`config.mk`:
```
export PLATFORM = ihp-sg13g2
export DESIGN_NAME = uart_rx_framer
export DESIGN_NICKNAME = d
export VERILOG_FILES = /design/src/rtl/uart_rx_framer.sv
export SDC_FILE = /design/constraint.sdc
export NUM_CORES = 1
export LEC_CHECK = 0
export ABC_AREA = 1
export BUFFER_PORTS_ARGS = -buffer_cell sg13g2_buf_2
export CAP_MARGIN = 10
export CORE_MARGIN = 20
export CORE_UTILIZATION = 48
export CTS_BUF_LIST = sg13g2_buf_4
export CTS_CLUSTER_DIAMETER = 120
export DETAILED_ROUTE_END_ITERATION = 16
export PLACE_DENSITY = 0.69
export SYNTH_ARGS = -nofsm -noshare
export SYNTH_HDL_FRONTEND = slang
export SYNTH_SLANG_ARGS = --single-unit
```
`constraint.sdc`:
```
create_clock -name clk -period 3.1 [get_ports clk]
set_clock_uncertainty 0.1 [all_clocks]
set_input_delay 0.31 -clock clk [delete_from_list [all_inputs] [get_ports clk]]
set_output_delay 0.31 -clock clk [all_outputs]
set_load 0.005 [all_outputs]
```
`src/rtl/uart_rx_framer.sv`:
```
// UART receiver: 8 data bits LSB-first, optional even parity, one stop bit.
// Delivers each byte through a one-deep valid/ready holding register with error flags.
module uart_rx_framer #(
    parameter int DIV_WIDTH = 16
) (
    input  logic                 clk,
    input  logic                 nreset,
    input  logic                 io_rx,
    input  logic [DIV_WIDTH-1:0] io_divisor,
    input  logic                 io_parity_en,
    output logic                 io_data_valid,
    input  logic                 io_data_ready,
    output logic [7:0]           io_data_payload,
    output logic                 io_data_parity_error,
    output logic                 io_data_frame_error,
    output logic                 io_overrun
);

    typedef enum logic [2:0] {WAIT_IDLE, IDLE, START, DATA, PARITY, STOP} state_t;

    state_t               state, state_nxt;
    logic                 rx_m, rx_s;
    logic [1:0]           sync_fill;
    logic [DIV_WIDTH-1:0] div_eff, div_lat, cnt;
    logic                 par_en_lat;
    logic [2:0]           idx;
    logic [7:0]           shreg;
    logic                 perr;
    logic                 expire;
    logic                 start_det, data_smp, par_smp, stop_smp, load;

    // The flops reset high, so their first two outputs after reset are not real
    // line samples; sync_fill marks when the synchronizer holds genuine data.
    always_ff @(posedge clk or negedge nreset) begin
        if (!nreset) begin
            rx_m      <= 1'b1;
            rx_s      <= 1'b1;
            sync_fill <= 2'b00;
        end else begin
            rx_m      <= io_rx;
            rx_s      <= rx_m;
            sync_fill <= {sync_fill[0], 1'b1};
        end
    end

    assign div_eff = (io_divisor < DIV_WIDTH'(2)) ? DIV_WIDTH'(2) : io_divisor;
    assign expire  = (cnt == '0);

    always_ff @(posedge clk or negedge nreset) begin
        if (!nreset) state <= WAIT_IDLE;
        else         state <= state_nxt;
    end

    always_comb begin
        state_nxt = state;
        case (state)
            WAIT_IDLE: if (rx_s && sync_fill[1]) state_nxt = IDLE;
            IDLE:      if (!rx_s) state_nxt = START;
            START:     if (expire) state_nxt = rx_s ? IDLE : DATA;
            DATA:      if (expire && idx == 3'd7) state_nxt = par_en_lat ? PARITY : STOP;
            PARITY:    if (expire) state_nxt = STOP;
            STOP:      if (expire) state_nxt = rx_s ? IDLE : WAIT_IDLE;
            default:   state_nxt = WAIT_IDLE;
        endcase
    end

    always_comb begin
        start_det = 1'b0;
        data_smp  = 1'b0;
        par_smp   = 1'b0;
        stop_smp  = 1'b0;
        case (state)
            IDLE:    start_det = !rx_s;
            DATA:    data_smp  = expire;
            PARITY:  par_smp   = expire;
            STOP:    stop_smp  = expire;
            default: ;
        endcase
    end

    always_ff @(posedge clk or negedge nreset) begin
        if (!nreset) begin
            div_lat    <= '0;
            par_en_lat <= 1'b0;
            cnt        <= '0;
            idx        <= '0;
            shreg      <= '0;
            perr       <= 1'b0;
        end else begin
            if (start_det) begin
                div_lat    <= div_eff;
                par_en_lat <= io_parity_en;
                cnt        <= div_eff >> 1;
                idx        <= '0;
                perr       <= 1'b0;
            end else if (state inside {START, DATA, PARITY, STOP}) begin
                cnt <= expire ? div_lat : cnt - 1'b1;
            end
            if (data_smp) begin
                shreg[idx] <= rx_s;
                idx        <= idx + 1'b1;
            end
            if (par_smp) perr <= rx_s ^ (^shreg);
        end
    end

    // A byte being consumed this cycle frees the register for the completing one.
    assign load = stop_smp && (!io_data_valid || io_data_ready);

    always_ff @(posedge clk or negedge nreset) begin
        if (!nreset) begin
            io_data_valid        <= 1'b0;
            io_data_payload      <= '0;
            io_data_parity_error <= 1'b0;
            io_data_frame_error  <= 1'b0;
            io_overrun           <= 1'b0;
        end else begin
            io_overrun <= stop_smp && io_data_valid && !io_data_ready;
            if (load) begin
                io_data_valid        <= 1'b1;
                io_data_payload      <= shreg;
                io_data_parity_error <= perr;
                io_data_frame_error  <= !rx_s;
            end else if (io_data_valid && io_data_ready) begin
                io_data_valid <= 1'b0;
            end
        end
    end

endmodule

```
`ihp-sg13g2_excerpts/config.mk`:
```
# Some lines of ihp-sg13g2/config.mk
# The design's config.mk overrides what is set with ?=.
export DONT_USE_CELLS += \
sg13g2_lgcp_1 \
sg13g2_sighold \
sg13g2_slgcp_1 \
sg13g2_dfrbp_2
export IO_PLACER_V ?= Metal2
export IO_PLACER_H ?= Metal3
export MIN_ROUTING_LAYER    ?= Metal2
export MAX_ROUTING_LAYER    ?= Metal5
```
`ihp-sg13g2_excerpts/tech.lef`:
```
# Some lines of ihp-sg13g2/lef/sg13g2_tech.lef
LAYER Metal2
  TYPE ROUTING ;
  DIRECTION VERTICAL ;
  PITCH 0.48 ;
  WIDTH 0.20 ;
END Metal2
LAYER Metal3
  TYPE ROUTING ;
  DIRECTION HORIZONTAL ;
  PITCH 0.42 ;
  WIDTH 0.20 ;
END Metal3
LAYER Metal4
  TYPE ROUTING ;
  DIRECTION VERTICAL ;
  PITCH 0.48 ;
  WIDTH 0.20 ;
END Metal4
LAYER Metal5
  TYPE ROUTING ;
  DIRECTION HORIZONTAL ;
  PITCH 0.42 ;
  WIDTH 0.20 ;
END Metal5
# Some lines of ihp-sg13g2/lef/sg13g2_stdcell.lef
SITE CoreSite
  CLASS CORE ;
  SIZE 0.48 BY 3.78 ;
END CoreSite
```
`ihp-sg13g2_excerpts/setRC.tcl`:
```
# Some lines of ihp-sg13g2/setRC.tcl
# kohm/um and pF/um, for estimates until the routed wires are extracted.
set_layer_rc -layer Metal2 -resistance 2.53519E-03 -capacitance 1.69121E-04
set_layer_rc -layer Metal3 -resistance 1.54329E-03 -capacitance 1.82832E-04
set_layer_rc -layer Metal4 -resistance 6.31424E-04 -capacitance 1.66454E-04
set_layer_rc -layer Metal5 -resistance 6.84051E-04 -capacitance 8.57431E-05
set_wire_rc -signal -resistance 2.07259E-03 -capacitance 1.73072E-04
set_wire_rc -clock -resistance 2.48603E-03 -capacitance 1.44812E-04
```
`ihp-sg13g2_excerpts/cells.lib`:
```
/* An excerpt, not the whole library; the values are those that the flow read. It holds, for a
   selection of cell families, the type with the most instances after synthesis. Some cells of the
   worst setup path after layout are included. Delay tables are given for some arcs of that path,
   cut to the rows and columns near its slews and loads. The other tables are samples, cut to their
   first index points. Everything else is left out. */
/* ihp-sg13g2/lib/sg13g2_stdcell_typ_1p20V_25C.lib */
library (sg13g2_stdcell_typ_1p20V_25C) {
  delay_model : table_lookup;
  capacitive_load_unit (1,pf);
  leakage_power_unit : "1pW";
  time_unit : "1ns";
  voltage_unit : "1V";
  input_threshold_pct_fall : 50;
  input_threshold_pct_rise : 50;
  nom_temperature : 25;
  nom_voltage : 1.2;
  output_threshold_pct_fall : 50;
  output_threshold_pct_rise : 50;
  slew_lower_threshold_pct_fall : 20;
  slew_lower_threshold_pct_rise : 20;
  slew_upper_threshold_pct_fall : 80;
  slew_upper_threshold_pct_rise : 80;
  operating_conditions (sg13g2_stdcell_typ_1p20V_25C) {
    process : 1;
    temperature : 25;
    voltage : 1.2;
  }
  power_lut_template (POWER_7x7ds1) {
    variable_1 : input_transition_time;
    variable_2 : total_output_net_capacitance;
  }
  lu_table_template (TIMING_DELAY_7x7ds1) {
    variable_1 : input_net_transition;
    variable_2 : total_output_net_capacitance;
  }
  power_lut_template (passive_POWER_7x1ds1) {
    variable_1 : input_transition_time;
  }
  cell (sg13g2_dfrbpq_1) {
    area : 48.9888;
    cell_leakage_power : 510.516;
    pin (Q) {
      direction : "output";
      function : "IQ";
      timing () {
        related_pin : "CLK";
        timing_sense : non_unate;
        timing_type : rising_edge;
        cell_fall (TIMING_DELAY_7x7ds1) {
          index_1 ("0.0186, 0.0966");
          index_2 ("0.001, 0.0234");
          values ( \
            "0.154285, 0.209118", \
            "0.191894, 0.246853" \
          );
        }
      }
    }
    pin (CLK) {
      direction : "input";
      capacitance : 0.00276968;
      internal_power () {
        rise_power (passive_POWER_7x1ds1) {
          index_1 ("0.0186, 0.0966");
          values ( \
            "0.0110468, 0.0106605" \
          );
        }
      }
    }
    pin (D) {
      direction : "input";
      capacitance : 0.00141962;
    }
    pin (RESET_B) {
      direction : "input";
      capacitance : 0.00508666;
    }
    ff (IQ,IQN) {
      clear : "RESET_B'";
      clocked_on : "CLK";
      next_state : "D";
    }
  }
  cell (sg13g2_inv_1) {
    area : 5.4432;
    cell_leakage_power : 63.0032;
    pin (Y) {
      direction : "output";
      function : "!(A)";
      timing () {
        related_pin : "A";
        timing_sense : negative_unate;
        timing_type : combinational;
        cell_rise (TIMING_DELAY_7x7ds1) {
          index_1 ("0.0966, 0.174, 0.3294");
          index_2 ("0.001, 0.0234, 0.039, 0.0648");
          values ( \
            "0.0398334, 0.127379, 0.172342, 0.243951", \
            "0.0494593, 0.16103, 0.211237, 0.285953", \
            "0.06145, 0.213087, 0.276414, 0.363301" \
          );
        }
      }
    }
    pin (A) {
      direction : "input";
      capacitance : 0.00286745;
    }
  }
  cell (sg13g2_nand2_1) {
    area : 7.2576;
    cell_leakage_power : 81.2456;
    pin (Y) {
      direction : "output";
      function : "!(A*B)";
      internal_power () {
        related_pin : "B";
        rise_power (POWER_7x7ds1) {
          index_1 ("0.0186, 0.0966");
          index_2 ("0.001, 0.0234");
          values ( \
            "0.00191815, 0.00206323", \
            "0.00176814, 0.00192937" \
          );
        }
      }
    }
    pin (A) {
      direction : "input";
      capacitance : 0.00288593;
    }
    pin (B) {
      direction : "input";
      capacitance : 0.00297812;
    }
  }
  cell (sg13g2_nand4_1) {
    area : 10.8864;
    pin (Y) {
      direction : "output";
      function : "!(A*B*C*D)";
      timing () {
        related_pin : "A";
        timing_sense : negative_unate;
        timing_type : combinational;
        cell_fall (TIMING_DELAY_7x7ds1) {
          index_1 ("0.0186, 0.0966");
          index_2 ("0.0234, 0.039");
          values ( \
            "0.23621, 0.358715", \
            "0.269501, 0.392465" \
          );
        }
      }
    }
    pin (A) {
      direction : "input";
      capacitance : 0.00287103;
    }
    pin (B) {
      direction : "input";
      capacitance : 0.00301034;
    }
    pin (C) {
      direction : "input";
      capacitance : 0.00302907;
    }
    pin (D) {
      direction : "input";
      capacitance : 0.00299934;
    }
  }
  cell (sg13g2_nor3_2) {
    area : 16.3296;
    pin (Y) {
      direction : "output";
      function : "!(A+B+C)";
      timing () {
        related_pin : "C";
        timing_sense : negative_unate;
        timing_type : combinational;
        cell_rise (TIMING_DELAY_7x7ds1) {
          index_1 ("0.0186, 0.0966, 0.174, 0.3294, 0.6408");
          index_2 ("0.001, 0.0468");
          values ( \
            "0.0462979, 0.253526", \
            "0.0695274, 0.282839", \
            "0.0837911, 0.313448", \
            "0.103388, 0.372808", \
            "0.131708, 0.469908" \
          );
        }
      }
    }
    pin (A) {
      direction : "input";
      capacitance : 0.00575969;
    }
    pin (B) {
      direction : "input";
      capacitance : 0.0057518;
    }
    pin (C) {
      direction : "input";
      capacitance : 0.00557185;
    }
  }
  cell (sg13g2_o21ai_1) {
    area : 9.072;
    cell_leakage_power : 126.64;
    pin (Y) {
      direction : "output";
      function : "!((A1+A2)*B1)";
      timing () {
        related_pin : "A2";
        timing_sense : negative_unate;
        timing_type : combinational;
        cell_rise (TIMING_DELAY_7x7ds1) {
          index_1 ("0.0186, 0.0966");
          index_2 ("0.001, 0.0234");
          values ( \
            "0.0584838, 0.216364", \
            "0.0878974, 0.251992" \
          );
        }
      }
    }
    pin (A1) {
      direction : "input";
      capacitance : 0.00337155;
    }
    pin (A2) {
      direction : "input";
      capacitance : 0.0033406;
    }
    pin (B1) {
      direction : "input";
      capacitance : 0.00320963;
    }
  }
  cell (sg13g2_xnor2_1) {
    area : 14.5152;
    cell_leakage_power : 194.767;
    pin (Y) {
      direction : "output";
      function : "!(A^B)";
    }
    pin (A) {
      direction : "input";
      capacitance : 0.00562179;
    }
    pin (B) {
      direction : "input";
      capacitance : 0.00508831;
    }
  }
}
```
## Cells and area after synthesis, for the excerpt's cell types

Instances and area:

| cell | number | area of all instances (um2) |
|---|---|---|
| nand2_1 | 75 | 544.3 |
| dfrbpq_1 | 64 | 3135.3 |
| o21ai_1 | 49 | 444.5 |
| inv_1 | 49 | 266.7 |
| xnor2_1 | 14 | 203.2 |
| nand4_1 | 8 | 87.1 |
| nor3_2 | 5 | 81.6 |
| other types (17) | 96 | 881.8 |
| total | 360 | 5644.6 |

## Worst setup path after layout, arc by arc

Loads are pin plus wire capacitance. Wire resistance can move a delay away from a plain table lookup.

- Path kind: reg2reg
- Clock arrival at the launching flip-flop: 0.2749 ns

Arc by arc:

| cell | timing arc | transitions | input wire delay (ns) | input transition (ns) | load capacitance (pF) | cell delay (ns) |
|---|---|---|---|---|---|---|
| dfrbpq_1 | CLK to Q | rise to fall | 0.0000 | 0.0363 | 0.0215 | 0.2129 |
| nor2_2 | A to Y | fall to rise | 0.0001 | 0.0734 | 0.0176 | 0.1089 |
| nand4_1 | A to Y | rise to fall | 0.0003 | 0.0923 | 0.0246 | 0.2766 |
| nor3_2 | C to Y | fall to rise | 0.0004 | 0.2917 | 0.0187 | 0.1992 |
| nand3_1 | A to Y | rise to fall | 0.0002 | 0.1801 | 0.0116 | 0.1657 |
| nor2_1 | B to Y | fall to rise | 0.0001 | 0.1367 | 0.0037 | 0.0837 |
| nand3_1 | A to Y | rise to fall | 0.0000 | 0.0690 | 0.0146 | 0.1472 |
| nor3_2 | C to Y | fall to rise | 0.0001 | 0.1430 | 0.0108 | 0.1257 |
| nand3_1 | A to Y | rise to fall | 0.0001 | 0.1160 | 0.0255 | 0.2381 |
| inv_1 | A to Y | fall to rise | 0.0003 | 0.2293 | 0.0274 | 0.1937 |
| nand3b_1 | B to Y | rise to fall | 0.0002 | 0.1529 | 0.0205 | 0.2284 |
| buf_1 | A to X | fall to fall | 0.0003 | 0.2001 | 0.0163 | 0.1502 |
| buf_1 | A to X | fall to fall | 0.0001 | 0.0624 | 0.0256 | 0.1320 |
| o21ai_1 | A2 to Y | fall to rise | 0.0001 | 0.0854 | 0.0037 | 0.1034 |

- Arrival time: 2.6429 ns
- Required time: 3.1470 ns
- Path slack: 0.5041 ns

==> qor.csv <==
metric;value;unit
clock latency on the worst-skew pair;0.28;ns
Rel. slew slack;0.873;
final net count;445;
CTS sink count;64;
Starting Density;0.512;
startpoint type of the worst setup path;register;
Post-synth top flop;dfrbpq_1;
max-fanout violation count;1;
final setup fails;0;
Max Cap Viol;0;
Die Wd;148;um
commonest non-fill, non-tap cell in the layout;nand2_1;
r2r setup slk;0.50;ns
core region area;0.0110;mm^2
Post-CTS Setup Bufs;0;
FF-to-FF End;io_data_payload[3];
clock root buffer;buf_4;
Post-DRT Antenna Nets;0;
Port Buffer Count;32;
crit path time final;2.60;ns
crit path to;io_data_payload[3];
Setup crit start;cnt[0];
share of the synthesized area in the top cell type;0.555;
Worst Tran Pin Value;0.318;ns
Min-Delay Path Class;in2reg;
Crit path top cell by count;nand3_1;
TritonCTS clock tree;built;
Longest Clk Path Bufs;2;
Mapped Nets;381;
DRT Wirelength;9500;um
worst path cell trace;nor2_2, nand4_1, nor3_2, nand3_1, nor2_1, nand3_1, nor3_2, nand3_1, inv_1, nand3b_1, buf_1, buf_1, o21ai_1;
Worst EP arrival;2.64;ns
vias in the first global route;2615;
ranking of synthesized cells by area;dfrbpq_1 (56%), nand2_1 (9.6%), o21ai_1 (7.9%);
Cells after Synth;360;
CP required;3.15;ns
ANT cells;0;
Hold Vio Cnt, Final;0;
synth warn;1;
Crit path largest cell delay;0.28;ns
area leader, netlist;dfrbpq_1;
largest net degree at the start of global routing;17;
die area;0.0220;mm^2
CP max FO;6;
TritonCTS Buffers;17;
grt ovf;0;
sequential area share after synthesis;0.555;
Power Dens Cells;396;mW/mm^2
post-synth cell types;24;
CP Capture Type;register;
I/O pin cnt;33;
R2R depth;13;
DR vias;2520;
Pre-antenna DRT Iters;4;
pre-CTS setup slack;0.512;ns
buffers and inverters on the worst path;3;
reg2reg start;cnt[0];
outcome;finished with violations;
first-pass GRT wire length;15400;um
syn_area_per_cell;15.7;um^2
DRC;0;
Crit. path cell count;13;
antenna violations before repair;0;
register clock-pin slew on the reported worst setup and hold paths;0.04;ns
total negative slack;0;ns
drt wl/cell;22.5;um
Final Slew Violations;0;
cts repair resizes;0;
synthesized flop and latch total;64;
fraction of layout cells with a size suffix above 1;0.133;
VDD IR max;4.17;mV
GR Util All Layers;0.0626;
fillcell total;634;
Worst Setup Path Type;reg2reg;
Vias per Instance;5.97;
period utilization;0.837;
drt first-iter violations;146;
RD Place Congestion;0.472;
Vert. Die Dim;148;um
post-DP HPWL;7370;um
htree depth;4;
Layout area overhead;11.0;%
P_leak;319;nW
cell family with most CP delay;simple AND/OR/NAND/NOR gates;
# rows;27;
CP max stage cell;nand4_1;
min setup slack post-route;0.504;ns
hold-fix buffers at CTS;0;
failing checks;max-fanout violations;
commonest cells after routing, fill and taps aside;nand2_1 (75), dfrbpq_1 (64), inv_1 (49), o21ai_1 (49), nand3_1 (40);
f_max;385;MHz
Taps Inserted;0;
mapped cell area;0.00564;mm^2
RSZ-0062 raised after global routing;no;
==> worst reg2reg max path: stages (launching register included) <==
cell and delay, ns:
dfrbpq_1 0.21, nor2_2 0.11, nand4_1 0.28, nor3_2 0.20
nand3_1 0.17, nor2_1 0.08, nand3_1 0.15, nor3_2 0.13
nand3_1 0.24, inv_1 0.19, nand3b_1 0.23, buf_1 0.15
buf_1 0.13, o21ai_1 0.10
==> Yosys cell counts, types with 2 or more instances <==
cell type   n
dfrbpq_1   64
nand4_1     8
buf_2       2
inv_1      49
xor2_1      3
o21ai_1    49
nand3_1    40
nor3_2      5
nor4_1      3
nand2_1    75
nor3_1      3
nor2b_1     3
buf_1       8
xnor2_1    14
a21oi_1     9
nand2b_1    4
a21o_1      2
nor2_1     13
==> worst min path at each step <==
stage	depth (start not counted)	from	slack, ns	endpoint
after global placement	0	sync_fill[0]	0.08	sync_fill[1]
after global routing	2	io_rx	0.01	rx_m
after CTS	2	io_rx	0.02	rx_m
after detailed placement	0	rx_m	0.08	rx_s
final	2	io_rx	0.04	rx_m
after floorplan	0	rx_m	0.08	rx_s
==> kinds of logic after synthesis <==
kind of cell / Yosys count / share of synthesized area
xor+xnor: 17 / 0.0437
compound gates: 60 / 0.0977
mux: 1 / 0.00321
other cells: 1 / 0.00129
buf+inv: 60 / 0.0633
simple gates: 157 / 0.235
flops: 64 / 0.555
==> flip-flops by register name, indices dropped and copies added (netlist names) <==
register              cells
par_en_lat                1
io_data_valid             1
cnt                      16
sync_fill                 2
io_data_frame_error       1
idx                       3
rx_s                      1
io_data_payload           8
rx_m                      1
perr                      1
shreg                     8
div_lat                  16
io_overrun                1
state                     3
io_data_parity_error      1
==> metrics by stage <==
stage	instance area, um^2	util	instances	power (W)	hold slack [ns]
floorplan	5640	-	360	0.00195	0.0836
global placement	6020	0.546	405	0.00209	0.0841
detailed placement	6020	0.546	405	0.00211	0.0842
CTS	6270	0.568	422	0.00249	0.0238
global route	6270	0.568	422	0.00262	0.0125
finish	6270	0.568	422	0.00248	0.0379
==> cell type report <==
class | instances | area, um^2 | area share
clock buffer | 17 | 247 | 0.0394
inverter | 49 | 267 | 0.0426
multi-input combinational | 235 | 2140 | 0.342
sequential | 64 | 3140 | 0.500
tie | 1 | 7.26 | 0.00116
timing repair buffer | 56 | 464 | 0.0741
==> power breakdown <==
group          switching [W]  internal (W)
clock               0.000180      0.000199
combinational       0.000347      0.000221
sequential         0.0000942       0.00144
==> per-layer routing <==
metal   vias up  routed length [um]  global-route usage
Metal1     1350                   -                   -
Metal2     1116                4910               0.153
Metal3       52                4350               0.102
Metal4        2                 230             0.00127
Metal5        -                   6                   0
Power figures use the tool's default switching activity.
